The PDK used here is IHP SG13G2 with a modified .lib file: the timing, capacitance and power values were changed, while the .lef, .gds and wire RC files are unchanged. All results below are for the modified .lib, and differ from what the original PDK gives.

File: config.mk
export PLATFORM = ihp-sg13g2
export DESIGN_NAME = psum_seq_ctrl
export DESIGN_NICKNAME = d
export VERILOG_FILES = /design/src/rtl/psum_ctrl_pkg.sv /design/src/rtl/psum_addr_gen.sv /design/src/rtl/psum_seq_ctrl.sv
export SDC_FILE = /design/constraint.sdc
export NUM_CORES = 1
export LEC_CHECK = 0
export BUFFER_PORTS_ARGS = -buffer_cell sg13g2_buf_2
export CAP_MARGIN = 20
export CORE_MARGIN = 24
export CORE_UTILIZATION = 40
export CTS_CLUSTER_DIAMETER = 200
export DETAILED_ROUTE_END_ITERATION = 12
export LIB_FILES = /design/modified/sg13g2_stdcell_typ_1p20V_25C.lib
export SYNTH_ARGS = -nofsm -noshare
export SYNTH_HDL_FRONTEND = slang
export SYNTH_SLANG_ARGS = --single-unit
File: constraint.sdc
create_clock -name clk -period 1.9 [get_ports clk]
set_clock_uncertainty 0.1 [all_clocks]
set_input_delay 0.38 -clock clk [delete_from_list [all_inputs] [get_ports clk]]
set_output_delay 0.38 -clock clk [all_outputs]
set_load 0.03 [all_outputs]
File: src/rtl/psum_ctrl_pkg.sv
// Shared types and constants for the partial-sum sequencer and its address generator.
package psum_ctrl_pkg;

  typedef enum logic [2:0] {IDLE, CLEAR, ACCUM, DRAIN, DONE} state_t;

  localparam int BUF_DEPTH    = 30;
  localparam int BEAT_STRIDE  = 8;
  localparam int FIRST_SPAN   = 6;
  localparam int DRAIN_CYCLES = 4;
  localparam int DRAIN_W      = $clog2(DRAIN_CYCLES);

  typedef struct packed {
    logic [2:0] mode;
    logic [2:0] rows;
  } cfg_t;

  // Out-of-range row counts fold onto the nearest legal value.
  function automatic logic [2:0] clamp_rows(input logic [2:0] r, input logic [2:0] max_r);
    if (r == 3'd0) return 3'd1;
    if (r > max_r) return max_r;
    return r;
  endfunction

endpackage

File: src/rtl/psum_addr_gen.sv
// Psum buffer head address for beat index k: 0 for the first beat, then FIRST_SPAN + (k-1)*BEAT_STRIDE.
module psum_addr_gen
  import psum_ctrl_pkg::*;
(
  input  logic [2:0] k,
  output logic [5:0] head
);

  logic [6:0] raw;

  always_comb begin
    raw = 7'(FIRST_SPAN) + 7'(BEAT_STRIDE) * (7'(k) - 7'd1);
    if (k == 3'd0)                     head = '0;
    else if (raw > 7'(BUF_DEPTH - 1))  head = 6'(BUF_DEPTH - 1);
    else                               head = raw[5:0];
  end

endmodule

File: src/rtl/psum_seq_ctrl.sv
// Layer sequencer for the psum buffer: clear, accumulate rows*chans beats, drain, done.
// Optional stall counter output enabled by defining PSUM_SEQ_CTRL_PERF_EN.
module psum_seq_ctrl
  import psum_ctrl_pkg::*;
#(
  parameter int MAX_ROWS = 4,
  parameter int CHAN_W   = 8
) (
  input  logic              clk,
  input  logic              rst,
  input  logic              start,
  input  logic [2:0]        cfg_mode,
  input  logic [2:0]        cfg_rows,
  input  logic [CHAN_W-1:0] cfg_chans,
  input  logic              pe_valid,
  output logic              pe_ready,
  output logic              buf_clear,
  output logic              buf_enable,
  output logic              buf_first,
  output logic              buf_last,
  output logic [5:0]        buf_head_addr,
  output logic [2:0]        buf_mode,
  output logic              busy,
  output logic              done
`ifdef PSUM_SEQ_CTRL_PERF_EN
  ,
  output logic [15:0]       perf_stall_cnt
`endif
);

  localparam logic [2:0]        MAX_ROWS_L = 3'(MAX_ROWS);
  localparam logic [CHAN_W-1:0] ONE_C      = CHAN_W'(1);

  state_t              state, state_nxt;
  cfg_t                cfg_q;
  logic [CHAN_W-1:0]   chans_q;
  logic [CHAN_W-1:0]   pass_q;
  logic [2:0]          k_q;
  logic [DRAIN_W-1:0]  drain_q;
  logic [5:0]          head;
  logic                last_beat, last_pass, accept;

  assign last_beat = (k_q == cfg_q.rows - 3'd1);
  assign last_pass = (pass_q == chans_q - ONE_C);
  assign accept    = (state == ACCUM) && pe_valid;

  psum_addr_gen u_addr (
    .k    (k_q),
    .head (head)
  );

  always_ff @(posedge clk) begin
    if (rst) state <= IDLE;
    else     state <= state_nxt;
  end

  always_comb begin
    state_nxt     = state;
    pe_ready      = 1'b0;
    buf_enable    = 1'b0;
    buf_clear     = 1'b0;
    buf_first     = 1'b0;
    buf_last      = 1'b0;
    buf_head_addr = '0;
    busy          = (state != IDLE);
    done          = 1'b0;
    case (state)
      IDLE:  if (start) state_nxt = CLEAR;
      CLEAR: begin
        buf_clear = 1'b1;
        state_nxt = ACCUM;
      end
      ACCUM: begin
        pe_ready   = 1'b1;
        buf_enable = pe_valid;
        // Address and framing only escape while a beat is actually written.
        if (pe_valid) begin
          buf_first     = (k_q == 3'd0);
          buf_last      = (cfg_q.rows > 3'd1) && last_beat;
          buf_head_addr = head;
          if (last_beat && last_pass) state_nxt = DRAIN;
        end
      end
      DRAIN: if (drain_q == DRAIN_W'(DRAIN_CYCLES - 1)) state_nxt = DONE;
      DONE: begin
        done      = 1'b1;
        state_nxt = IDLE;
      end
      default: state_nxt = IDLE;
    endcase
  end

  always_ff @(posedge clk) begin
    if (rst) begin
      cfg_q   <= '0;
      chans_q <= '0;
      pass_q  <= '0;
      k_q     <= '0;
      drain_q <= '0;
    end else begin
      if (state == IDLE && start) begin
        cfg_q.mode <= cfg_mode;
        cfg_q.rows <= clamp_rows(cfg_rows, MAX_ROWS_L);
        chans_q    <= (cfg_chans == '0) ? ONE_C : cfg_chans;
        pass_q     <= '0;
        k_q        <= '0;
        drain_q    <= '0;
      end
      if (accept) begin
        if (last_beat) begin
          k_q    <= '0;
          pass_q <= pass_q + ONE_C;
        end else begin
          k_q <= k_q + 3'd1;
        end
      end
      if (state == DRAIN) drain_q <= drain_q + DRAIN_W'(1);
    end
  end

  assign buf_mode = cfg_q.mode;

`ifdef PSUM_SEQ_CTRL_PERF_EN
  always_ff @(posedge clk) begin
    if (rst)                                                    perf_stall_cnt <= '0;
    else if (state == IDLE && start)                            perf_stall_cnt <= '0;
    else if (state == ACCUM && !pe_valid && perf_stall_cnt != 16'hFFFF)
                                                                perf_stall_cnt <= perf_stall_cnt + 16'd1;
  end
`endif

endmodule

File: ihp-sg13g2_excerpts/config.mk
# Some lines of ihp-sg13g2/config.mk
# A value set with ?= is a default, which the design's own settings replace.
export DONT_USE_CELLS += \
sg13g2_lgcp_1 \
sg13g2_sighold \
sg13g2_slgcp_1 \
sg13g2_dfrbp_2
export IO_PLACER_V ?= Metal2
export IO_PLACER_H ?= Metal3
export MIN_ROUTING_LAYER    ?= Metal2
export MAX_ROUTING_LAYER    ?= Metal5
File: ihp-sg13g2_excerpts/tech.lef
# Some lines of ihp-sg13g2/lef/sg13g2_tech.lef
LAYER Metal2
  TYPE ROUTING ;
  DIRECTION VERTICAL ;
  PITCH 0.48 ;
  WIDTH 0.20 ;
END Metal2
LAYER Metal3
  TYPE ROUTING ;
  DIRECTION HORIZONTAL ;
  PITCH 0.42 ;
  WIDTH 0.20 ;
END Metal3
LAYER Metal4
  TYPE ROUTING ;
  DIRECTION VERTICAL ;
  PITCH 0.48 ;
  WIDTH 0.20 ;
END Metal4
LAYER Metal5
  TYPE ROUTING ;
  DIRECTION HORIZONTAL ;
  PITCH 0.42 ;
  WIDTH 0.20 ;
END Metal5
# Some lines of ihp-sg13g2/lef/sg13g2_stdcell.lef
SITE CoreSite
  CLASS CORE ;
  SIZE 0.48 BY 3.78 ;
END CoreSite
File: ihp-sg13g2_excerpts/setRC.tcl
# Some lines of ihp-sg13g2/setRC.tcl
# kohm/um and pF/um, for estimates until the routed wires are extracted.
set_layer_rc -layer Metal2 -resistance 2.53519E-03 -capacitance 1.69121E-04
set_layer_rc -layer Metal3 -resistance 1.54329E-03 -capacitance 1.82832E-04
set_layer_rc -layer Metal4 -resistance 6.31424E-04 -capacitance 1.66454E-04
set_layer_rc -layer Metal5 -resistance 6.84051E-04 -capacitance 8.57431E-05
set_wire_rc -signal -resistance 2.07259E-03 -capacitance 1.73072E-04
set_wire_rc -clock -resistance 2.48603E-03 -capacitance 1.44812E-04
File: ihp-sg13g2_excerpts/modified/cells.lib
/* modified .lib: these are not the original PDK's values */
/* An excerpt, not the whole library; the values are the modified ones that the flow read. It holds,
   for a selection of cell families, the type with the most total area after synthesis of run 1.
   Some cells of the worst setup path after synthesis of run 1 are included. Some of that path's
   arcs have their delay table, with only the index points near the path's slews and loads. The
   other tables are samples, cut to their first index points. Everything else is left out. */
/* /design/modified/sg13g2_stdcell_typ_1p20V_25C.lib (modified) */
library (sg13g2_stdcell_typ_1p20V_25C) {
  delay_model : table_lookup;
  capacitive_load_unit (1,pf);
  leakage_power_unit : "1pW";
  time_unit : "1ns";
  voltage_unit : "1V";
  nom_voltage : 1.2;
  power_lut_template (POWER_7x7ds1) {
    variable_1 : input_transition_time;
    variable_2 : total_output_net_capacitance;
  }
  lu_table_template (TIMING_DELAY_7x7ds1) {
    variable_1 : input_net_transition;
    variable_2 : total_output_net_capacitance;
  }
  power_lut_template (passive_POWER_7x1ds1) {
    variable_1 : input_transition_time;
  }
  cell (sg13g2_a21oi_1) {
    area : 9.072;
    cell_leakage_power : 92.7264;
    pin (Y) {
      direction : "output";
      function : "!((A1*A2)+B1)";
      timing () {
        related_pin : "A1";
        timing_sense : negative_unate;
        timing_type : combinational;
        cell_rise (TIMING_DELAY_7x7ds1) {
          index_1 ("0.0186, 0.0966, 0.174");
          index_2 ("0.001, 0.0234");
          values ( \
            "0.0361209, 0.137601", \
            "0.0559388, 0.162595", \
            "0.0667872, 0.183608" \
          );
        }
      }
    }
    pin (A1) {
      direction : "input";
      capacitance : 0.00346601;
      rise_capacitance : 0.00343381;
      fall_capacitance : 0.00349821;
    }
    pin (A2) {
      direction : "input";
      capacitance : 0.00350691;
      rise_capacitance : 0.00356019;
      fall_capacitance : 0.00345363;
    }
    pin (B1) {
      direction : "input";
      capacitance : 0.00331003;
      rise_capacitance : 0.00339112;
      fall_capacitance : 0.00322896;
    }
  }
  cell (sg13g2_and2_1) {
    area : 9.072;
    cell_leakage_power : 194.03;
    pin (X) {
      direction : "output";
      function : "(A*B)";
      timing () {
        related_pin : "A";
        timing_sense : positive_unate;
        timing_type : combinational;
        cell_rise (TIMING_DELAY_7x7ds1) {
          index_1 ("0.0186, 0.0966, 0.174");
          index_2 ("0.001, 0.0234");
          values ( \
            "0.0444193, 0.0905049", \
            "0.0659864, 0.112724", \
            "0.0801394, 0.127431" \
          );
        }
      }
    }
    pin (A) {
      direction : "input";
      capacitance : 0.00246628;
      rise_capacitance : 0.00246804;
      fall_capacitance : 0.00246452;
    }
    pin (B) {
      direction : "input";
      capacitance : 0.00246004;
      rise_capacitance : 0.00251181;
      fall_capacitance : 0.00240826;
    }
  }
  cell (sg13g2_buf_1) {
    area : 7.2576;
    cell_leakage_power : 89.3568;
    pin (X) {
      direction : "output";
      function : "A";
    }
    pin (A) {
      direction : "input";
      capacitance : 0.00244446;
      rise_capacitance : 0.00247615;
      fall_capacitance : 0.00241277;
    }
  }
  cell (sg13g2_buf_2) {
    area : 9.072;
    pin (X) {
      direction : "output";
      function : "A";
      timing () {
        related_pin : "A";
        timing_sense : positive_unate;
        timing_type : combinational;
        cell_fall (TIMING_DELAY_7x7ds1) {
          index_1 ("0.0186, 0.0966");
          index_2 ("0.001, 0.0468");
          values ( \
            "0.053722, 0.10786", \
            "0.0856493, 0.140931" \
          );
        }
      }
    }
    pin (A) {
      direction : "input";
      capacitance : 0.0028288;
      rise_capacitance : 0.00287604;
      fall_capacitance : 0.00278156;
    }
  }
  cell (sg13g2_dfrbpq_1) {
    area : 48.9888;
    cell_leakage_power : 612.619;
    pin (Q) {
      direction : "output";
      function : "IQ";
      timing () {
        related_pin : "CLK";
        timing_sense : non_unate;
        timing_type : rising_edge;
        cell_rise (TIMING_DELAY_7x7ds1) {
          index_1 ("0.0186, 0.0966, 0.174");
          index_2 ("0.001, 0.0234");
          values ( \
            "0.146933, 0.208263", \
            "0.18225, 0.24412", \
            "0.206379, 0.268135" \
          );
        }
      }
    }
    pin (CLK) {
      direction : "input";
      capacitance : 0.00382216;
      rise_capacitance : 0.0040977;
      fall_capacitance : 0.00350069;
      internal_power () {
        rise_power (passive_POWER_7x1ds1) {
          index_1 ("0.0186, 0.0966");
          values ( \
            "0.00773276, 0.00746235" \
          );
        }
      }
    }
    pin (D) {
      direction : "input";
      capacitance : 0.00195908;
      rise_capacitance : 0.00194515;
      fall_capacitance : 0.00197301;
    }
    pin (RESET_B) {
      direction : "input";
      capacitance : 0.00701959;
      rise_capacitance : 0.00703329;
      fall_capacitance : 0.00700816;
    }
    ff (IQ,IQN) {
      clear : "RESET_B'";
      clocked_on : "CLK";
      next_state : "D";
    }
  }
  cell (sg13g2_inv_1) {
    area : 5.4432;
    cell_leakage_power : 59.853;
    pin (Y) {
      direction : "output";
      function : "!(A)";
      timing () {
        related_pin : "A";
        timing_sense : negative_unate;
        timing_type : combinational;
        cell_rise (TIMING_DELAY_7x7ds1) {
          index_1 ("0.0186, 0.0966, 0.174");
          index_2 ("0.001, 0.0234");
          values ( \
            "0.0123388, 0.0509381", \
            "0.0239, 0.0764274", \
            "0.0296756, 0.096618" \
          );
        }
      }
    }
    pin (A) {
      direction : "input";
      capacitance : 0.00352696;
      rise_capacitance : 0.00359062;
      fall_capacitance : 0.00346332;
    }
  }
  cell (sg13g2_mux2_1) {
    area : 18.144;
    cell_leakage_power : 275.9;
    pin (X) {
      direction : "output";
      function : "(!S*A0)+(S*A1)";
      timing () {
        related_pin : "A0";
        timing_sense : positive_unate;
        timing_type : combinational;
        cell_rise (TIMING_DELAY_7x7ds1) {
          index_1 ("0.0186, 0.0966, 0.174");
          index_2 ("0.001, 0.0234, 0.039");
          values ( \
            "0.0832059, 0.157582, 0.204333", \
            "0.120608, 0.195335, 0.242187", \
            "0.14606, 0.221728, 0.26873" \
          );
        }
      }
    }
    pin (A0) {
      direction : "input";
      capacitance : 0.00291958;
      rise_capacitance : 0.00296416;
      fall_capacitance : 0.00287498;
    }
    pin (A1) {
      direction : "input";
      capacitance : 0.00302884;
      rise_capacitance : 0.00307325;
      fall_capacitance : 0.00298444;
    }
    pin (S) {
      direction : "input";
      capacitance : 0.00530283;
      rise_capacitance : 0.00535142;
      fall_capacitance : 0.00525423;
    }
  }
  cell (sg13g2_nand2_1) {
    area : 7.2576;
    cell_leakage_power : 99.1196;
    pin (Y) {
      direction : "output";
      function : "!(A*B)";
      internal_power () {
        related_pin : "B";
        rise_power (POWER_7x7ds1) {
          index_1 ("0.0186, 0.0966, 0.174");
          index_2 ("0.001, 0.0234, 0.039");
          values ( \
            "0.00136189, 0.00146489, 0.00144766", \
            "0.00125538, 0.00136985, 0.00137348", \
            "0.0013366, 0.0013268, 0.00135271" \
          );
        }
      }
    }
    pin (A) {
      direction : "input";
      capacitance : 0.00360741;
      rise_capacitance : 0.00365955;
      fall_capacitance : 0.00355528;
    }
    pin (B) {
      direction : "input";
      capacitance : 0.00372265;
      rise_capacitance : 0.00387004;
      fall_capacitance : 0.00357525;
    }
  }
  cell (sg13g2_nand2b_1) {
    area : 9.072;
    pin (Y) {
      direction : "output";
      function : "!(!A_N*B)";
      timing () {
        related_pin : "B";
        timing_sense : negative_unate;
        timing_type : combinational;
        cell_fall (TIMING_DELAY_7x7ds1) {
          index_1 ("0.0186, 0.0966");
          index_2 ("0.001, 0.0234");
          values ( \
            "0.0215776, 0.0755284", \
            "0.0348664, 0.0957406" \
          );
        }
      }
    }
    pin (A_N) {
      direction : "input";
      capacitance : 0.00280272;
      rise_capacitance : 0.00284012;
      fall_capacitance : 0.00276533;
    }
    pin (B) {
      direction : "input";
      capacitance : 0.00378171;
      rise_capacitance : 0.00392964;
      fall_capacitance : 0.0036338;
    }
  }
  cell (sg13g2_nor2_1) {
    area : 7.2576;
    cell_leakage_power : 121.068;
    pin (Y) {
      direction : "output";
      function : "!(A+B)";
    }
    pin (A) {
      direction : "input";
      capacitance : 0.00291905;
      rise_capacitance : 0.00289169;
      fall_capacitance : 0.00294641;
    }
    pin (B) {
      direction : "input";
      capacitance : 0.0028023;
      rise_capacitance : 0.00287306;
      fall_capacitance : 0.00273153;
    }
  }
  cell (sg13g2_nor4_1) {
    area : 10.8864;
    pin (Y) {
      direction : "output";
      function : "!(A+B+C+D)";
      timing () {
        related_pin : "D";
        timing_sense : negative_unate;
        timing_type : combinational;
        cell_rise (TIMING_DELAY_7x7ds1) {
          index_1 ("0.0186, 0.0966");
          index_2 ("0.0234, 0.039");
          values ( \
            "0.197597, 0.303973", \
            "0.212373, 0.319246" \
          );
        }
      }
    }
    pin (A) {
      direction : "input";
      capacitance : 0.00286728;
      rise_capacitance : 0.0028343;
      fall_capacitance : 0.00290025;
    }
    pin (B) {
      direction : "input";
      capacitance : 0.00288288;
      rise_capacitance : 0.00287412;
      fall_capacitance : 0.00289164;
    }
    pin (C) {
      direction : "input";
      capacitance : 0.00285344;
      rise_capacitance : 0.00286672;
      fall_capacitance : 0.00284014;
    }
    pin (D) {
      direction : "input";
      capacitance : 0.00271929;
      rise_capacitance : 0.00280748;
      fall_capacitance : 0.0026311;
    }
  }
  cell (sg13g2_o21ai_1) {
    area : 9.072;
    cell_leakage_power : 163.366;
    pin (Y) {
      direction : "output";
      function : "!((A1+A2)*B1)";
      timing () {
        related_pin : "A1";
        timing_sense : negative_unate;
        timing_type : combinational;
        cell_rise (TIMING_DELAY_7x7ds1) {
          index_1 ("0.0186, 0.0966");
          index_2 ("0.001, 0.0234");
          values ( \
            "0.0648363, 0.216918", \
            "0.0924879, 0.248351" \
          );
        }
      }
    }
    pin (A1) {
      direction : "input";
      capacitance : 0.00337155;
      rise_capacitance : 0.00346418;
      fall_capacitance : 0.00327892;
    }
    pin (A2) {
      direction : "input";
      capacitance : 0.0033406;
      rise_capacitance : 0.00352754;
      fall_capacitance : 0.00315366;
    }
    pin (B1) {
      direction : "input";
      capacitance : 0.00320963;
      rise_capacitance : 0.00329962;
      fall_capacitance : 0.00311964;
    }
  }
  cell (sg13g2_or2_1) {
    area : 9.072;
    pin (X) {
      direction : "output";
      function : "(A+B)";
      timing () {
        related_pin : "B";
        timing_sense : positive_unate;
        timing_type : combinational;
        cell_fall (TIMING_DELAY_7x7ds1) {
          index_1 ("0.0186, 0.0966, 0.174");
          index_2 ("0.001, 0.0234, 0.039");
          values ( \
            "0.0602114, 0.105556, 0.130656", \
            "0.0825839, 0.128535, 0.153861", \
            "0.0984515, 0.145463, 0.170953" \
          );
        }
      }
    }
    pin (A) {
      direction : "input";
      capacitance : 0.00320937;
      rise_capacitance : 0.00319709;
      fall_capacitance : 0.00322165;
    }
    pin (B) {
      direction : "input";
      capacitance : 0.00298626;
      rise_capacitance : 0.00305365;
      fall_capacitance : 0.00291885;
    }
  }
  cell (sg13g2_or4_1) {
    area : 14.5152;
    cell_leakage_power : 94.3228;
    pin (X) {
      direction : "output";
      function : "(A+B+C+D)";
    }
    pin (A) {
      direction : "input";
      capacitance : 0.00336421;
      rise_capacitance : 0.00338133;
      fall_capacitance : 0.00334708;
    }
    pin (B) {
      direction : "input";
      capacitance : 0.0032463;
      rise_capacitance : 0.00329193;
      fall_capacitance : 0.00320068;
    }
    pin (C) {
      direction : "input";
      capacitance : 0.00320371;
      rise_capacitance : 0.00326998;
      fall_capacitance : 0.00313745;
    }
    pin (D) {
      direction : "input";
      capacitance : 0.00309698;
      rise_capacitance : 0.00323254;
      fall_capacitance : 0.00296141;
    }
  }
  cell (sg13g2_tiehi) {
    area : 7.2576;
    cell_leakage_power : 47.6142;
    pin (L_HI) {
      direction : "output";
      function : "1";
    }
  }
  cell (sg13g2_xnor2_1) {
    area : 14.5152;
    cell_leakage_power : 177.238;
    pin (Y) {
      direction : "output";
      function : "!(A^B)";
      timing () {
        related_pin : "A";
        timing_sense : non_unate;
        timing_type : combinational;
        cell_rise (TIMING_DELAY_7x7ds1) {
          index_1 ("0.0186, 0.0966");
          index_2 ("0.001, 0.0234, 0.039");
          values ( \
            "0.041885, 0.14354, 0.212787", \
            "0.0630921, 0.168309, 0.237837" \
          );
        }
      }
      internal_power () {
        related_pin : "B";
        rise_power (POWER_7x7ds1) {
          index_1 ("0.0186, 0.0966");
          index_2 ("0.001, 0.0234");
          values ( \
            "0.00660237, 0.00657493", \
            "0.0063225, 0.00645335" \
          );
        }
      }
    }
    pin (A) {
      direction : "input";
      capacitance : 0.00657749;
      rise_capacitance : 0.00661633;
      fall_capacitance : 0.00653866;
    }
    pin (B) {
      direction : "input";
      capacitance : 0.00595332;
      rise_capacitance : 0.00597824;
      fall_capacitance : 0.0059284;
    }
  }
}
Results with the modified .lib:
**Yosys cells after proc, flatten, opt, wreduce, memory -nomap -nowiden**

Cells that the tools add are included.
Widths: inputs -> output; s select.

- Flip-flop bits (word level): 30
- Output and inout bits: 16
- Input port bits: 18
- Word-level logic and storage cells: 77

- Equal/unequal tests: 11
- Reduce and logical (&&, ||, !) cells: 12
- $lt $le $gt $ge: 3
- Multiplexer cells: 37
- $add $sub $neg: 7

Operators with widths:

| operator | count |
|---|---|
| $mux 3 | 11 |
| $mux 8 | 4 |
| $mux 6 | 4 |
| $mux 1 | 15 |
| $pmux 3 s4 | 1 |
| $logic_not 3->1 | 3 |
| $add 8x1->8 const B | 1 |
| $eq 8x8->1 | 1 |
| $logic_not 8->1 | 1 |
| $sub 8x1->8 const B | 1 |
| $add 3x7->7 const A | 1 |
| $gt 7x5->1 const B | 1 |
| $eq 3x2->1 const B | 2 |
| $ne 2x2->1 const B | 3 |
| $logic_and 1x1->1 | 4 |
| $mux 2 | 2 |
| $reduce_and 4->1 | 1 |
| $reduce_bool 2->1 | 2 |
| $sub 3x1->4 const B | 1 |
| $add 3x1->3 const B | 1 |
| $eq 3x1->1 const B | 1 |
| $eq 3x3->1 | 1 |
| $eq 3x3->1 const B | 1 |
| $gt 3x1->1 const B | 1 |
| 6 further kinds | 6 |

**Depth between registers and ports, before layout**

Gate-level depths: netlist of run 1.

- Depth after elaboration: 9
- Depth in mapped cells: 6
- Gate-level depth less buffers: 6

**Cells and area by module**

From an unflattened synthesis of run 1, not the netlist that was laid out.

- Cell total of the unflattened synthesis: 232
- Area, all modules: 3351.2 um2

Modules (own cells, without submodules):

| module | times used | sequential area each (um2) | area an instance (um2) | cells an instance |
|---|---|---|---|---|
| psum_seq_ctrl | 1 | 1469.7 | 3273.2 | 223 |
| psum_addr_gen | 1 | 0.0 | 78.0 | 9 |

**Worst setup path after synthesis of run 1**

Ideal clock, no wire load.

- Path kind: input-to-output
- Start: input pe_valid
- End: output buf_first
- Cell stages on the path: 4
- Buffers on the path: 1
- Data required time: 1.420 ns
- Slack: 0.569 ns
- Arrival: 0.851 ns
- Path through: nand2b_1 -> or2_1 -> buf_2 -> nor4_1

- Word-level cells in the longest chain between the ends: 2

RTL lines:

| what | RTL line | source |
|---|---|---|
| start: declaration | psum_seq_ctrl.sv:15 | `input logic pe_valid,` |
| $mux 1 | psum_seq_ctrl.sv:77 | `if (pe_valid) begin` |
| $mux 1 | psum_seq_ctrl.sv:67 | `case (state)` |
| end: declaration | psum_seq_ctrl.sv:19 | `output logic buf_first,` |

No other way between the ends.

**Worst setup path after layout of run 1**

- Start: register k_q[1]
- End: output buf_last

- Word-level cells in the longest chain between the ends: 4

RTL lines:

| what | RTL line | source |
|---|---|---|
| start: declaration | psum_seq_ctrl.sv:38 | `logic [2:0] k_q;` |
| start signal: assignment | psum_seq_ctrl.sv:114 | `k_q <= k_q + 3'd1;` |
| $eq 3x3->1 | psum_seq_ctrl.sv:43 | `assign last_beat = (k_q == cfg_q.rows - 3'd1);` |
| $logic_and 1x1->1 | psum_seq_ctrl.sv:79 | `buf_last = (cfg_q.rows > 3'd1) && last_beat;` |
| $mux 1 | psum_seq_ctrl.sv:77 |  |
| $mux 1 | psum_seq_ctrl.sv:67 |  |
| end: declaration | psum_seq_ctrl.sv:20 | `output logic buf_last,` |

No other way between the ends.

**Cells and area after synthesis of run 1, for the excerpt's cell types**

Instances and area:

| library cell | count | total area (um2) |
|---|---|---|
| dfrbpq_1 | 30 | 1469.7 |
| nand2_1 | 36 | 261.3 |
| xnor2_1 | 12 | 174.2 |
| a21oi_1 | 19 | 172.4 |
| nor2_1 | 20 | 145.2 |
| nor4_1 | 11 | 119.8 |
| mux2_1 | 5 | 90.7 |
| buf_1 | 9 | 65.3 |
| and2_1 | 6 | 54.4 |
| o21ai_1 | 6 | 54.4 |
| nand2b_1 | 5 | 45.4 |
| inv_1 | 8 | 43.5 |
| or4_1 | 2 | 29.0 |
| buf_2 | 3 | 27.2 |
| or2_1 | 2 | 18.1 |
| tiehi | 1 | 7.3 |
| types not in the excerpt (14) | 53 | 567.7 |
| total | 228 | 3345.6 |

**Worst setup path after synthesis of run 1, arc by arc**

Ideal clock, no wire load.

- Path kind: input-to-output
- Input arrival: 0.3800 ns

Arcs:

| library cell | arc | edge in and out | input slew (ns) | load capacitance (pF) | arc delay (ns) |
|---|---|---|---|---|---|
| nand2b_1 | B->Y | rise->fall | 0.0000 | 0.0090 | 0.0370 |
| or2_1 | B->X | fall->fall | 0.0376 | 0.0127 | 0.0894 |
| buf_2 | A->X | fall->fall | 0.0394 | 0.0296 | 0.0962 |
| nor4_1 | D->Y | fall->rise | 0.0506 | 0.0300 | 0.2487 |

- Arrival: 0.8513 ns
- Data required time: 1.4200 ns
- Slack: 0.5687 ns

Results with the modified .lib:
==> impl_metrics.xml, run 1 <==
<?xml version="1.0" encoding="UTF-8"?>
<metrics>
  <group name="cells_and_area">
    <metric name="commonest_cells_after_routing_fill_and_taps_aside" unit="">36 x sg13g2_nand2_1, 32 x sg13g2_buf_2, 30 x sg13g2_dfrbpq_1, 30 x sg13g2_tiehi, 20 x sg13g2_nor2_1</metric>
    <metric name="areaGrowthSynthToFinish" unit="%">18.7</metric>
    <metric name="final_common_cell" unit="">sg13g2_nand2_1</metric>
    <metric name="n_antenna_cell" unit="">0</metric>
    <metric name="finish.cell_count_without_fillers" unit="">297</metric>
    <metric name="num-fill-cells" unit="">488</metric>
    <metric name="proportion_of_layout_cells_with_a_drive_suffix_above_1" unit="">0.152</metric>
    <metric name="number_of_nets_in_the_layout" unit="">315</metric>
  </group>
  <group name="sta">
    <metric name="setup_repair_after_global_routing_missed_its_margin" unit="">false</metric>
    <metric name="slew_viol_final" unit="">0</metric>
    <metric name="final.min_clock_period" unit="ns">1.52</metric>
    <metric name="tightestPinTransition" unit="ns">0.248</metric>
    <metric name="final.setup.tns" unit="ns">0</metric>
    <metric name="timing.hold.ws" unit="ns">0.158</metric>
    <metric name="worst_slew_margin_rel" unit="">0.901</metric>
    <metric name="postLayoutSetupSlackWorst" unit="ns">0.385</metric>
    <metric name="hold_viol" unit="">0</metric>
    <metric name="final-setup-viol-count" unit="">0</metric>
    <metric name="max_freq" unit="MHz">660</metric>
    <metric name="fanout_violations" unit="">0</metric>
    <metric name="layout_worst_path_cycle_share" unit="">0.798</metric>
  </group>
  <group name="floorplan">
    <metric name="die-area" unit="sq um">19400</metric>
    <metric name="starting_density_of_the_core" unit="">0.422</metric>
    <metric name="boundaryPins" unit="">34</metric>
    <metric name="n_taps" unit="">0</metric>
    <metric name="chipWidth" unit="microns">139</metric>
    <metric name="dieHeight" unit="microns">139</metric>
    <metric name="floorplan.core_area" unit="sq um">7930</metric>
    <metric name="rows" unit="">23</metric>
  </group>
  <group name="setup_path">
    <metric name="highest_delay_cell_along_the_critical_path" unit="">sg13g2_dfrbpq_1</metric>
    <metric name="critical_path.endpoint_type" unit="">output pin</metric>
    <metric name="critPathLaunchType" unit="">flip-flop</metric>
    <metric name="cp.buffers_inverters" unit="">2</metric>
    <metric name="worst-setup-path-type" unit="">flip-flop to output pin</metric>
    <metric name="critical_path.max_fanout" unit="">8</metric>
    <metric name="required" unit="ns">1.42</metric>
    <metric name="cp_slowest_stage_delay" unit="ns">0.26</metric>
    <metric name="path_cells" unit="">xnor2_1 -&gt; a221oi_1 -&gt; nor3_1 -&gt; o21ai_1 -&gt; inv_1 -&gt; buf_2</metric>
    <metric name="cpLargestDelayFamily" unit="">compound AO/OA/AOI/OAI gates</metric>
    <metric name="cp.arrival" unit="ns">1.04</metric>
  </group>
  <group name="status">
    <metric name="run_status" unit="">completed</metric>
  </group>
  <group name="power">
    <metric name="cell_leakage_power" unit="uW">0.223</metric>
    <metric name="max-vdd-ir-drop" unit="mV">2.45</metric>
    <metric name="power_density" unit="nW/um^2">291</metric>
  </group>
  <group name="clocking">
    <metric name="cts.sink_count" unit="">30</metric>
    <metric name="clock_latency" unit="ns">0.20</metric>
    <metric name="cts_hold_buf" unit="">0</metric>
    <metric name="cts_post_setup_buffers_inserted" unit="">0</metric>
    <metric name="cts-root-buf" unit="">sg13g2_buf_4</metric>
    <metric name="clock_path_buffers" unit="">2</metric>
    <metric name="cts_tree" unit="">done</metric>
    <metric name="cts_max_level" unit="">3</metric>
    <metric name="ctsResizeCount" unit="">0</metric>
    <metric name="cts_bufs_inserted" unit="">9</metric>
    <metric name="cts.reportedPaths.clkPinSlew" unit="ns">0.04</metric>
  </group>
  <group name="routing">
    <metric name="routedWlPerCell" unit="microns">20.8</metric>
    <metric name="avgViaCountPerCell" unit="">5.57</metric>
    <metric name="drt_first_iter_violations" unit="">67</metric>
    <metric name="detail_route.drc_violations" unit="">0</metric>
    <metric name="route.antenna.remaining_nets" unit="">0</metric>
    <metric name="wirelength" unit="mm">6.18</metric>
    <metric name="via_count" unit="">1654</metric>
    <metric name="drt-pass1-iter-count" unit="">4</metric>
  </group>
  <group name="synth">
    <metric name="synth_seq_cells" unit="">30</metric>
    <metric name="syn-instance-count" unit="">228</metric>
    <metric name="synthDistinctLibCells" unit="">30</metric>
    <metric name="yosysWarningCount" unit="">1</metric>
    <metric name="ys_dominant_reg_cell" unit="">sg13g2_dfrbpq_1</metric>
    <metric name="synthesis.area" unit="sq um">3350</metric>
    <metric name="synth.yosys.seq_area_share" unit="">0.439</metric>
    <metric name="synthesis.area_per_instance" unit="sq um">14.7</metric>
  </group>
  <group name="grt">
    <metric name="vias_in_the_first_global_route" unit="">1692</metric>
    <metric name="grt_start_max_net_pins" unit="">9</metric>
    <metric name="antenna_found_initial" unit="">0</metric>
    <metric name="grt_first_pass_wirelength" unit="mm">9.91</metric>
    <metric name="globalRoute.totalOverflow" unit="">0</metric>
    <metric name="global_route.usage.total" unit="">0.0461</metric>
  </group>
  <group name="place">
    <metric name="gp_routability_congestion" unit="">0.497</metric>
    <metric name="place_ws" unit="ns">0.485</metric>
    <metric name="placed_cells" unit="">286</metric>
    <metric name="dp.final_hpwl" unit="mm">4.82</metric>
    <metric name="port-buffer-count" unit="">32</metric>
  </group>
  <group name="job">
    <metric name="max-cap-violations" unit="">0</metric>
  </group>
  <group name="worst_hold_path">
    <metric name="worst_min_delay_path_class" unit="">flip-flop to flip-flop</metric>
  </group>
</metrics>
## metrics by stage
stage	total power (uW)	area, sq um	utilization
floorplan	770	3560	-
global placement	817	3810	0.481
detailed placement	819	3810	0.481
CTS	1170	3970	0.501
global route	1220	3970	0.501
finish	1150	3970	0.501
## path summary, 6_finish.rpt
path | end | cells past startpoint | startpoint | slack (ns)
setup reg to reg | k_q[2]$_SDFFE_PP0P_ | 6 | k_q[1]$_SDFFE_PP0P_ | 0.64
hold reg to reg | buf_mode[2]$_SDFFE_PP0P_ | 2 | buf_mode[2]$_SDFFE_PP0P_ | 0.16
setup / recovery | buf_last | 6 | k_q[1]$_SDFFE_PP0P_ | 0.38
hold / removal | buf_mode[2]$_SDFFE_PP0P_ | 2 | buf_mode[2]$_SDFFE_PP0P_ | 0.16
## synthesized netlist by cell type (3+ instances only)
| cell type | number | area, sq um |
|---|---|---|
| sg13g2_a21oi_1 | 19 | 172 |
| sg13g2_a221oi_1 | 3 | 43.5 |
| sg13g2_a22oi_1 | 5 | 54.2 |
| sg13g2_and2_1 | 6 | 54.4 |
| sg13g2_buf_1 | 9 | 65.3 |
| sg13g2_buf_2 | 3 | 27.2 |
| sg13g2_dfrbpq_1 | 30 | 1470 |
| sg13g2_inv_1 | 8 | 43.5 |
| sg13g2_mux2_1 | 5 | 90.7 |
| sg13g2_nand2_1 | 36 | 261 |
| sg13g2_nand2b_1 | 5 | 45.4 |
| sg13g2_nand3b_1 | 3 | 38.1 |
| sg13g2_nand4_1 | 4 | 43.5 |
| sg13g2_nor2_1 | 20 | 145 |
| sg13g2_nor2b_1 | 13 | 118 |
| sg13g2_nor3_1 | 12 | 109 |
| sg13g2_nor4_1 | 11 | 120 |
| sg13g2_o21ai_1 | 6 | 54.4 |
| sg13g2_xnor2_1 | 12 | 174 |
| sg13g2_xor2_1 | 4 | 58.1 |
## flip-flops by register name, indices dropped and copies added (netlist names)
| name | cells |
|---|---|
| buf_mode | 3 |
| cfg_q | 3 |
| chans_q | 8 |
| drain_q | 2 |
| k_q | 3 |
| pass_q | 8 |
| state | 3 |
## report_power, final
part | switching, uW | total, uW | internal (uW)
clock | 188 | 341 | 152
combinational | 118 | 171 | 52.3
sequential | 19.8 | 642 | 623
total | 327 | 1150 | 827
## cell families (layout without fill, tap and decap cells)
| kind of cell | Yosys count | count (layout) | share of synthesized area |
|---|---|---|---|
| AOI/OAI and AO/OA | 36 | 36 | 0.109 |
| xor gates and xnor gates | 16 | 16 | 0.0694 |
| buffers and inverters | 21 | 61 | 0.0450 |
| DFF | 30 | 30 | 0.439 |
| muxes | 5 | 5 | 0.0271 |
| other | 2 | 31 | 0.00434 |
| and+or+nand+nor | 118 | 118 | 0.306 |
## per-layer routing
metal   wire length (microns)  part of all wire  GRT usage
Metal5                      0                 0          0
Metal4                     73             0.012          0
Metal3                   2730              0.44     0.0754
Metal2                   3370              0.55      0.113
## area by class of cell
class,count,area [sq um],share of cell area
multi-input combinational,175,1710,0.431
sequential,30,1470,0.370
timing repair buffer,42,363,0.0914
tie,31,225,0.0566
clock buffer,11,160,0.0402
inverter,8,43.5,0.0110
## worst min-delay path: cells and delay by family, from the launching register on
family | cells | cell delay [ns]
AND/OR/NAND/NOR | 1 | 0.02
AO/OA/AOI/OAI | 1 | 0.04
flip-flops | 1 | 0.17
(Power assumes the default switching activity.)
==> run 2, diff against run 1 <==
--- a/config.mk
+++ b/config.mk
@@ -5,6 +5,7 @@
 export SDC_FILE = /design/constraint.sdc
 export NUM_CORES = 1
 export LEC_CHECK = 0
+export ABC_AREA = 1
 export BUFFER_PORTS_ARGS = -buffer_cell sg13g2_buf_2
 export CAP_MARGIN = 20
 export CORE_MARGIN = 24
==> constraint.sdc (replaced) <==
create_clock -name clk -period 1.5 [get_ports clk]
set_clock_uncertainty 0.1 [all_clocks]
set_input_delay 0.3 -clock clk [delete_from_list [all_inputs] [get_ports clk]]
set_output_delay 0.3 -clock clk [all_outputs]
set_load 0.03 [all_outputs]
Results with the modified .lib:
==> impl_metrics.xml, run 2 <==
<?xml version="1.0" encoding="UTF-8"?>
<metrics>
  <group name="worst_hold_path">
    <metric name="worst_min_delay_path_class" unit="">primary input to flip-flop</metric>
    <metric name="whs_endpoint" unit="">buf_mode[0]$_SDFFE_PP0P_</metric>
    <metric name="worstHoldPathCells" unit="">3</metric>
    <metric name="hold_path_startpoint" unit="">cfg_mode[0]</metric>
  </group>
  <group name="clocking">
    <metric name="cts.sink_count" unit="">30</metric>
    <metric name="cts_max_level" unit="">3</metric>
    <metric name="cts_hold_buf" unit="">0</metric>
    <metric name="cts_post_setup_buffers_inserted" unit="">0</metric>
    <metric name="cts_bufs_inserted" unit="">9</metric>
    <metric name="cts-root-buf" unit="">sg13g2_buf_4</metric>
    <metric name="ctsResizeCount" unit="">0</metric>
    <metric name="cts_tree" unit="">done</metric>
    <metric name="clock_path_buffers" unit="">2</metric>
    <metric name="clock_latency" unit="ns">0.20</metric>
    <metric name="cts.reportedPaths.clkPinSlew" unit="ns">0.04</metric>
  </group>
  <group name="grt">
    <metric name="globalRoute.totalOverflow" unit="">0</metric>
    <metric name="grt_first_pass_wirelength" unit="mm">9.75</metric>
    <metric name="grt_start_max_net_pins" unit="">9</metric>
    <metric name="global_route.usage.total" unit="">0.0445</metric>
    <metric name="antenna_found_initial" unit="">0</metric>
    <metric name="vias_in_the_first_global_route" unit="">1728</metric>
  </group>
  <group name="setup_path">
    <metric name="required" unit="ns">1.10</metric>
    <metric name="worst-r2r-setup-slack" unit="ns">0.44</metric>
    <metric name="worst-r2r-cell-count" unit="">12</metric>
    <metric name="r2r-end" unit="">pass_q[6]$_SDFF_PP0_</metric>
    <metric name="critical_path.max_fanout" unit="">7</metric>
    <metric name="critPathLaunchType" unit="">flip-flop</metric>
    <metric name="critical_path.endpoint_type" unit="">output pin</metric>
    <metric name="worst-setup-path-type" unit="">flip-flop to output pin</metric>
    <metric name="worstReg2RegStart" unit="">k_q[2]$_SDFFE_PP0P_</metric>
    <metric name="cp.arrival" unit="ns">0.89</metric>
  </group>
  <group name="synth">
    <metric name="syn-instance-count" unit="">261</metric>
    <metric name="synth_cell_count_leaders" unit="">45 x sg13g2_nor2_1, 37 x sg13g2_inv_1, 37 x sg13g2_nand2_1</metric>
    <metric name="synth.most_common_cell" unit="">sg13g2_nor2_1</metric>
    <metric name="yosysWarningCount" unit="">1</metric>
    <metric name="netlist.top_cell.by_area" unit="">sg13g2_dfrbpq_1</metric>
    <metric name="synth.top_cells.by_area" unit="">sg13g2_dfrbpq_1 44%, sg13g2_nor2_1 9.7%, sg13g2_nand2_1 8.0%</metric>
    <metric name="synth.yosys.seq_area_share" unit="">0.438</metric>
    <metric name="ys_dominant_reg_cell" unit="">sg13g2_dfrbpq_1</metric>
    <metric name="synthDistinctLibCells" unit="">26</metric>
    <metric name="synth_seq_cells" unit="">30</metric>
    <metric name="yosys.area.top_type_share" unit="">0.438</metric>
    <metric name="synthesis.area_per_instance" unit="sq um">12.8</metric>
    <metric name="synthesis.area" unit="sq um">3350</metric>
  </group>
  <group name="sta">
    <metric name="hold_viol" unit="">0</metric>
    <metric name="final-setup-viol-count" unit="">0</metric>
    <metric name="slew_viol_final" unit="">0</metric>
    <metric name="setup_repair_after_global_routing_missed_its_margin" unit="">false</metric>
    <metric name="timing.hold.ws" unit="ns">0.138</metric>
    <metric name="worst_slew_margin_rel" unit="">0.932</metric>
    <metric name="fanout_violations" unit="">0</metric>
    <metric name="max_freq" unit="MHz">777</metric>
    <metric name="final.setup.tns" unit="ns">0</metric>
    <metric name="tightestPinTransition" unit="ns">0.171</metric>
    <metric name="final.min_clock_period" unit="ns">1.29</metric>
    <metric name="layout_worst_path_cycle_share" unit="">0.857</metric>
  </group>
  <group name="routing">
    <metric name="wirelength" unit="mm">6.01</metric>
    <metric name="drt-pass1-iter-count" unit="">4</metric>
    <metric name="drt_first_iter_violations" unit="">93</metric>
    <metric name="via_count" unit="">1705</metric>
    <metric name="avgViaCountPerCell" unit="">5.14</metric>
    <metric name="routedWlPerCell" unit="microns">18.1</metric>
    <metric name="route.antenna.remaining_nets" unit="">0</metric>
    <metric name="detail_route.drc_violations" unit="">0</metric>
  </group>
  <group name="place">
    <metric name="port-buffer-count" unit="">32</metric>
    <metric name="dp.final_hpwl" unit="mm">4.92</metric>
    <metric name="gp_routability_congestion" unit="">0.495</metric>
  </group>
  <group name="cells_and_area">
    <metric name="n_antenna_cell" unit="">0</metric>
    <metric name="proportion_of_layout_cells_with_a_drive_suffix_above_1" unit="">0.166</metric>
    <metric name="top_regs" unit="">chans_q (8), pass_q (8)</metric>
    <metric name="number_of_nets_in_the_layout" unit="">350</metric>
    <metric name="final_common_cell" unit="">sg13g2_nor2_1</metric>
    <metric name="commonest_cells_after_routing_fill_and_taps_aside" unit="">45 x sg13g2_nor2_1, 37 x sg13g2_nand2_1, 37 x sg13g2_inv_1</metric>
    <metric name="num-fill-cells" unit="">496</metric>
    <metric name="areaGrowthSynthToFinish" unit="%">19.4</metric>
  </group>
  <group name="power">
    <metric name="cell_leakage_power" unit="uW">0.224</metric>
    <metric name="max-vdd-ir-drop" unit="mV">6.13</metric>
    <metric name="power_density" unit="nW/um^2">530</metric>
  </group>
  <group name="floorplan">
    <metric name="die-area" unit="sq um">19500</metric>
    <metric name="dieHeight" unit="microns">140</metric>
    <metric name="floorplan.core_area" unit="sq um">7930</metric>
    <metric name="boundaryPins" unit="">34</metric>
    <metric name="starting_density_of_the_core" unit="">0.423</metric>
    <metric name="chipWidth" unit="microns">140</metric>
    <metric name="n_taps" unit="">0</metric>
    <metric name="rows" unit="">23</metric>
  </group>
  <group name="status">
    <metric name="run_status" unit="">completed</metric>
  </group>
  <group name="job">
    <metric name="max-cap-violations" unit="">0</metric>
  </group>
</metrics>
==> run 2: cells by family (layout without fill, tap and decap cells) <==
group	count (synthesis)	after routing	synth area share
flops	30	30	0.438
other cells	2	31	0.00433
xor+xnor	1	1	0.00433
simple gates	145	145	0.365
buf+inv	46	88	0.0817
compound gates	37	37	0.107
==> run 2: final cells by class <==
type                            count  area [sq um]  area share
Timing Repair Buffer               39           341      0.0852
Tie cell                           31           225      0.0562
Clock buffer                       11           160      0.0399
Multi-Input combinational cell    183          1590       0.398
Sequential cell                    30          1470       0.367
Inverter                           38           212      0.0530
==> run 2: where the power goes <==
| group | internal, uW | switching (uW) | total [uW] |
|---|---|---|---|
| sequential | 888 | 68.8 | 957 |
| clock | 193 | 238 | 431 |
| combinational | 200 | 533 | 733 |
| total | 1280 | 839 | 2120 |
==> run 2: worst max-delay path, cell delays in order (launching register included) <==
cell	delay, ns
sg13g2_dfrbpq_1	0.27
sg13g2_inv_4	0.03
sg13g2_nor2_2	0.03
sg13g2_nor2_1	0.02
sg13g2_nor2b_1	0.03
sg13g2_nor2_1	0.02
sg13g2_nor2_2	0.07
sg13g2_nand2_2	0.05
sg13g2_a21oi_1	0.05
sg13g2_buf_2	0.10
==> run 2: worst max path at each step <==
stage | from | to | slack, ns | depth (start not counted)
6_report | k_q[2]$_SDFFE_PP0P_ | buf_last | 0.21 | 9
5_1_grt | k_q[2]$_SDFFE_PP0P_ | buf_last | 0.11 | 9
4_1_cts | k_q[2]$_SDFFE_PP0P_ | buf_last | 0.19 | 9
3_5_place_dp | pe_valid | buf_head_addr[3] | 0.37 | 7
3_3_place_gp | pe_valid | buf_head_addr[3] | 0.38 | 7
2_1_floorplan | pe_valid | buf_head_addr[3] | 0.33 | 5
==> run 2: metal layers <==
| layer | vias up | wire (microns) | global-route usage |
|---|---|---|---|
| Metal1 | 971 | - | - |
| Metal2 | 720 | 3230 | 0.108 |
| Metal3 | 14 | 2740 | 0.0738 |
| Metal4 | 0 | 39 | 0 |
| Metal5 | - | 0 | 0 |
==> run 2: stage by stage <==
| step | total power, uW | instance area (sq um) | worst slack [ns] | std cells | util |
|---|---|---|---|---|---|
| global route | 2300 | 4000 | 0.114 | 332 | 0.505 |
| detailed placement | 1700 | 3840 | 0.367 | 321 | 0.485 |
| global placement | 1700 | 3840 | 0.381 | 321 | 0.485 |
| finish | 2120 | 4000 | 0.214 | 332 | 0.505 |
| floorplan | 1520 | 3560 | 0.330 | 290 | - |
| CTS | 2140 | 4000 | 0.189 | 332 | 0.505 |
==> run 3, diff against run 2 <==
--- a/config.mk
+++ b/config.mk
@@ -6,12 +6,12 @@
 export NUM_CORES = 1
 export LEC_CHECK = 0
 export ABC_AREA = 1
-export BUFFER_PORTS_ARGS = -buffer_cell sg13g2_buf_2
 export CAP_MARGIN = 20
 export CORE_MARGIN = 24
 export CORE_UTILIZATION = 40
 export CTS_CLUSTER_DIAMETER = 200
 export DETAILED_ROUTE_END_ITERATION = 12
+export DONT_BUFFER_PORTS = 1
 export LIB_FILES = /design/modified/sg13g2_stdcell_typ_1p20V_25C.lib
 export SYNTH_ARGS = -nofsm -noshare
 export SYNTH_HDL_FRONTEND = slang
Results with the modified .lib:
==> impl_metrics.xml, run 3 (synthesis gave the netlist of run 2 again) <==
<?xml version="1.0" encoding="UTF-8"?>
<metrics>
  <group name="job">
    <metric name="max-cap-violations" unit="">0</metric>
  </group>
  <group name="setup_path">
    <metric name="critical_path.endpoint_type" unit="">output pin</metric>
    <metric name="worst-setup-path-type" unit="">flip-flop to output pin</metric>
    <metric name="worstReg2RegStart" unit="">state[2]$_SDFFE_PP0P_</metric>
    <metric name="crit_start" unit="">state[2]$_SDFFE_PP0P_</metric>
    <metric name="setup.worst_path.end" unit="">buf_first</metric>
    <metric name="cp.arrival" unit="ns">0.90</metric>
    <metric name="critical_path.max_fanout" unit="">7</metric>
    <metric name="required" unit="ns">1.10</metric>
    <metric name="worst-r2r-setup-slack" unit="ns">0.41</metric>
    <metric name="critPathLaunchType" unit="">flip-flop</metric>
    <metric name="worst-r2r-cell-count" unit="">7</metric>
    <metric name="r2r-end" unit="">chans_q[1]$_SDFFE_PP0P_</metric>
  </group>
  <group name="power">
    <metric name="max-vdd-ir-drop" unit="mV">11.9</metric>
    <metric name="internal_power" unit="uW">1250</metric>
    <metric name="p_comb_frac" unit="">0.320</metric>
    <metric name="register_share_of_total_power" unit="">0.477</metric>
    <metric name="power_frac_clock" unit="">0.202</metric>
    <metric name="power_density" unit="nW/um^2">555</metric>
    <metric name="power.share.switching" unit="">0.396</metric>
    <metric name="power_switching" unit="uW">816</metric>
    <metric name="cell_leakage_power" unit="uW">0.235</metric>
  </group>
  <group name="floorplan">
    <metric name="rows" unit="">23</metric>
    <metric name="boundaryPins" unit="">34</metric>
    <metric name="dieHeight" unit="microns">140</metric>
    <metric name="floorplan.core_area" unit="sq um">7930</metric>
    <metric name="die-area" unit="sq um">19500</metric>
    <metric name="starting_density_of_the_core" unit="">0.423</metric>
    <metric name="chipWidth" unit="microns">140</metric>
    <metric name="n_taps" unit="">0</metric>
  </group>
  <group name="sta">
    <metric name="timing.hold.ws" unit="ns">0.0476</metric>
    <metric name="slew_viol_final" unit="">0</metric>
    <metric name="final.setup.tns" unit="ns">0</metric>
    <metric name="final-setup-viol-count" unit="">0</metric>
    <metric name="setup_repair_after_global_routing_missed_its_margin" unit="">false</metric>
    <metric name="layout_worst_path_cycle_share" unit="">0.866</metric>
    <metric name="hold_viol" unit="">0</metric>
    <metric name="max_freq" unit="MHz">770</metric>
    <metric name="worst_slew_margin_rel" unit="">0.884</metric>
    <metric name="tightestPinTransition" unit="ns">0.290</metric>
    <metric name="fanout_violations" unit="">0</metric>
    <metric name="final.min_clock_period" unit="ns">1.30</metric>
  </group>
  <group name="clocking">
    <metric name="cts_post_setup_buffers_inserted" unit="">0</metric>
    <metric name="cts_hold_buf" unit="">0</metric>
    <metric name="clock_latency" unit="ns">0.19</metric>
    <metric name="ctsResizeCount" unit="">0</metric>
    <metric name="cts_bufs_inserted" unit="">9</metric>
    <metric name="cts_tree" unit="">done</metric>
    <metric name="cts.reportedPaths.clkPinSlew" unit="ns">0.04</metric>
    <metric name="cts-root-buf" unit="">sg13g2_buf_4</metric>
    <metric name="cts_max_level" unit="">3</metric>
    <metric name="clock_path_buffers" unit="">2</metric>
    <metric name="cts.sink_count" unit="">30</metric>
  </group>
  <group name="cells_and_area">
    <metric name="areaGrowthSynthToFinish" unit="%">10.7</metric>
    <metric name="n_antenna_cell" unit="">0</metric>
    <metric name="top_regs" unit="">chans_q (8), pass_q (8)</metric>
    <metric name="number_of_nets_in_the_layout" unit="">318</metric>
    <metric name="proportion_of_layout_cells_with_a_drive_suffix_above_1" unit="">0.0767</metric>
    <metric name="commonest_cells_after_routing_fill_and_taps_aside" unit="">45 x sg13g2_nor2_1, 37 x sg13g2_nand2_1, 37 x sg13g2_inv_1</metric>
    <metric name="final_common_cell" unit="">sg13g2_nor2_1</metric>
  </group>
  <group name="grt">
    <metric name="global_route.usage.total" unit="">0.0448</metric>
    <metric name="antenna_found_initial" unit="">0</metric>
    <metric name="grt_first_pass_wirelength" unit="mm">9.66</metric>
    <metric name="globalRoute.totalOverflow" unit="">0</metric>
    <metric name="grt_start_max_net_pins" unit="">16</metric>
    <metric name="vias_in_the_first_global_route" unit="">1658</metric>
  </group>
  <group name="routing">
    <metric name="detail_route.drc_violations" unit="">0</metric>
    <metric name="wirelength" unit="mm">5.81</metric>
    <metric name="avgViaCountPerCell" unit="">5.31</metric>
    <metric name="drt-pass1-iter-count" unit="">4</metric>
    <metric name="via_count" unit="">1594</metric>
    <metric name="route.antenna.remaining_nets" unit="">0</metric>
    <metric name="drt_first_iter_violations" unit="">73</metric>
    <metric name="routedWlPerCell" unit="microns">19.4</metric>
  </group>
  <group name="worst_hold_path">
    <metric name="worst_min_delay_path_class" unit="">primary input to flip-flop</metric>
  </group>
  <group name="place">
    <metric name="port-buffer-count" unit="">0</metric>
    <metric name="gp_routability_congestion" unit="">0.490</metric>
    <metric name="dp.final_hpwl" unit="mm">4.74</metric>
  </group>
  <group name="status">
    <metric name="run_status" unit="">completed</metric>
  </group>
</metrics>
run 3: cell types whose count changed in the layout (fill, tap and decap cells not counted):
cell	before	now
sg13g2_buf_2	32	0
run 3: final cells by class:
cell class | instances | area (sq um)
Fill cell | 509 | 4220
Multi-Input combinational cell | 183 | 1590
Sequential cell | 30 | 1470
Tie cell | 31 | 225
Inverter | 38 | 212
Clock buffer | 11 | 160
Timing Repair Buffer | 7 | 50.8
run 3: power groups by stage:
stage,registers (uW),clock network [uW],logic (uW)
4_1_cts,988,435,669
3_3_place_gp,995,0,651
3_5_place_dp,996,0,666
6_report,984,417,660
2_1_floorplan,948,0,569
5_1_grt,1000,468,779
run 3: stage by stage:
stage,instances,total power [uW],utilization,worst slack (ns),area (sq um)
final,300,2060,0.468,0.201,3710
after global routing,300,2250,0.468,0.103,3710
after CTS,300,2090,0.468,0.179,3710
after detailed placement,289,1660,0.448,0.360,3550
after global placement,289,1650,0.448,0.367,3550
after floorplan,290,1520,-,0.330,3560
run 3: worst max-delay path, cell delays in order, from the launching register on:
cell             delay, ns
sg13g2_dfrbpq_1       0.19
sg13g2_nor2_2         0.05
sg13g2_nand2_1        0.05
sg13g2_nor2_2         0.14
sg13g2_inv_1          0.06
sg13g2_nor4_1         0.07
sg13g2_buf_1          0.15
run 3: how the worst min path moves through the flow:
| stage | from | endpoint | slack, ns | cells past startpoint |
|---|---|---|---|---|
| detailed placement | drain_q[0]$_SDFFE_PP0P_ | drain_q[0]$_SDFFE_PP0P_ | 0.15 | 2 |
| finish | rst | k_q[1]$_SDFFE_PP0P_ | 0.05 | 1 |
| global route | rst | k_q[0]$_SDFFE_PP0P_ | 0.03 | 1 |
| CTS | rst | k_q[1]$_SDFFE_PP0P_ | 0.04 | 1 |
| floorplan | pass_q[1]$_SDFF_PP0_ | pass_q[1]$_SDFF_PP0_ | 0.14 | 2 |
| global placement | drain_q[0]$_SDFFE_PP0P_ | drain_q[0]$_SDFFE_PP0P_ | 0.15 | 2 |
run 3: per-layer routing:
| layer | routed length, microns | GRT usage | share of wire |
|---|---|---|---|
| Metal2 | 3170 | 0.111 | 0.54 |
| Metal3 | 2600 | 0.0723 | 0.45 |
| Metal4 | 42 | 0 | 0.0072 |
| Metal5 | 0 | 0 | 0 |
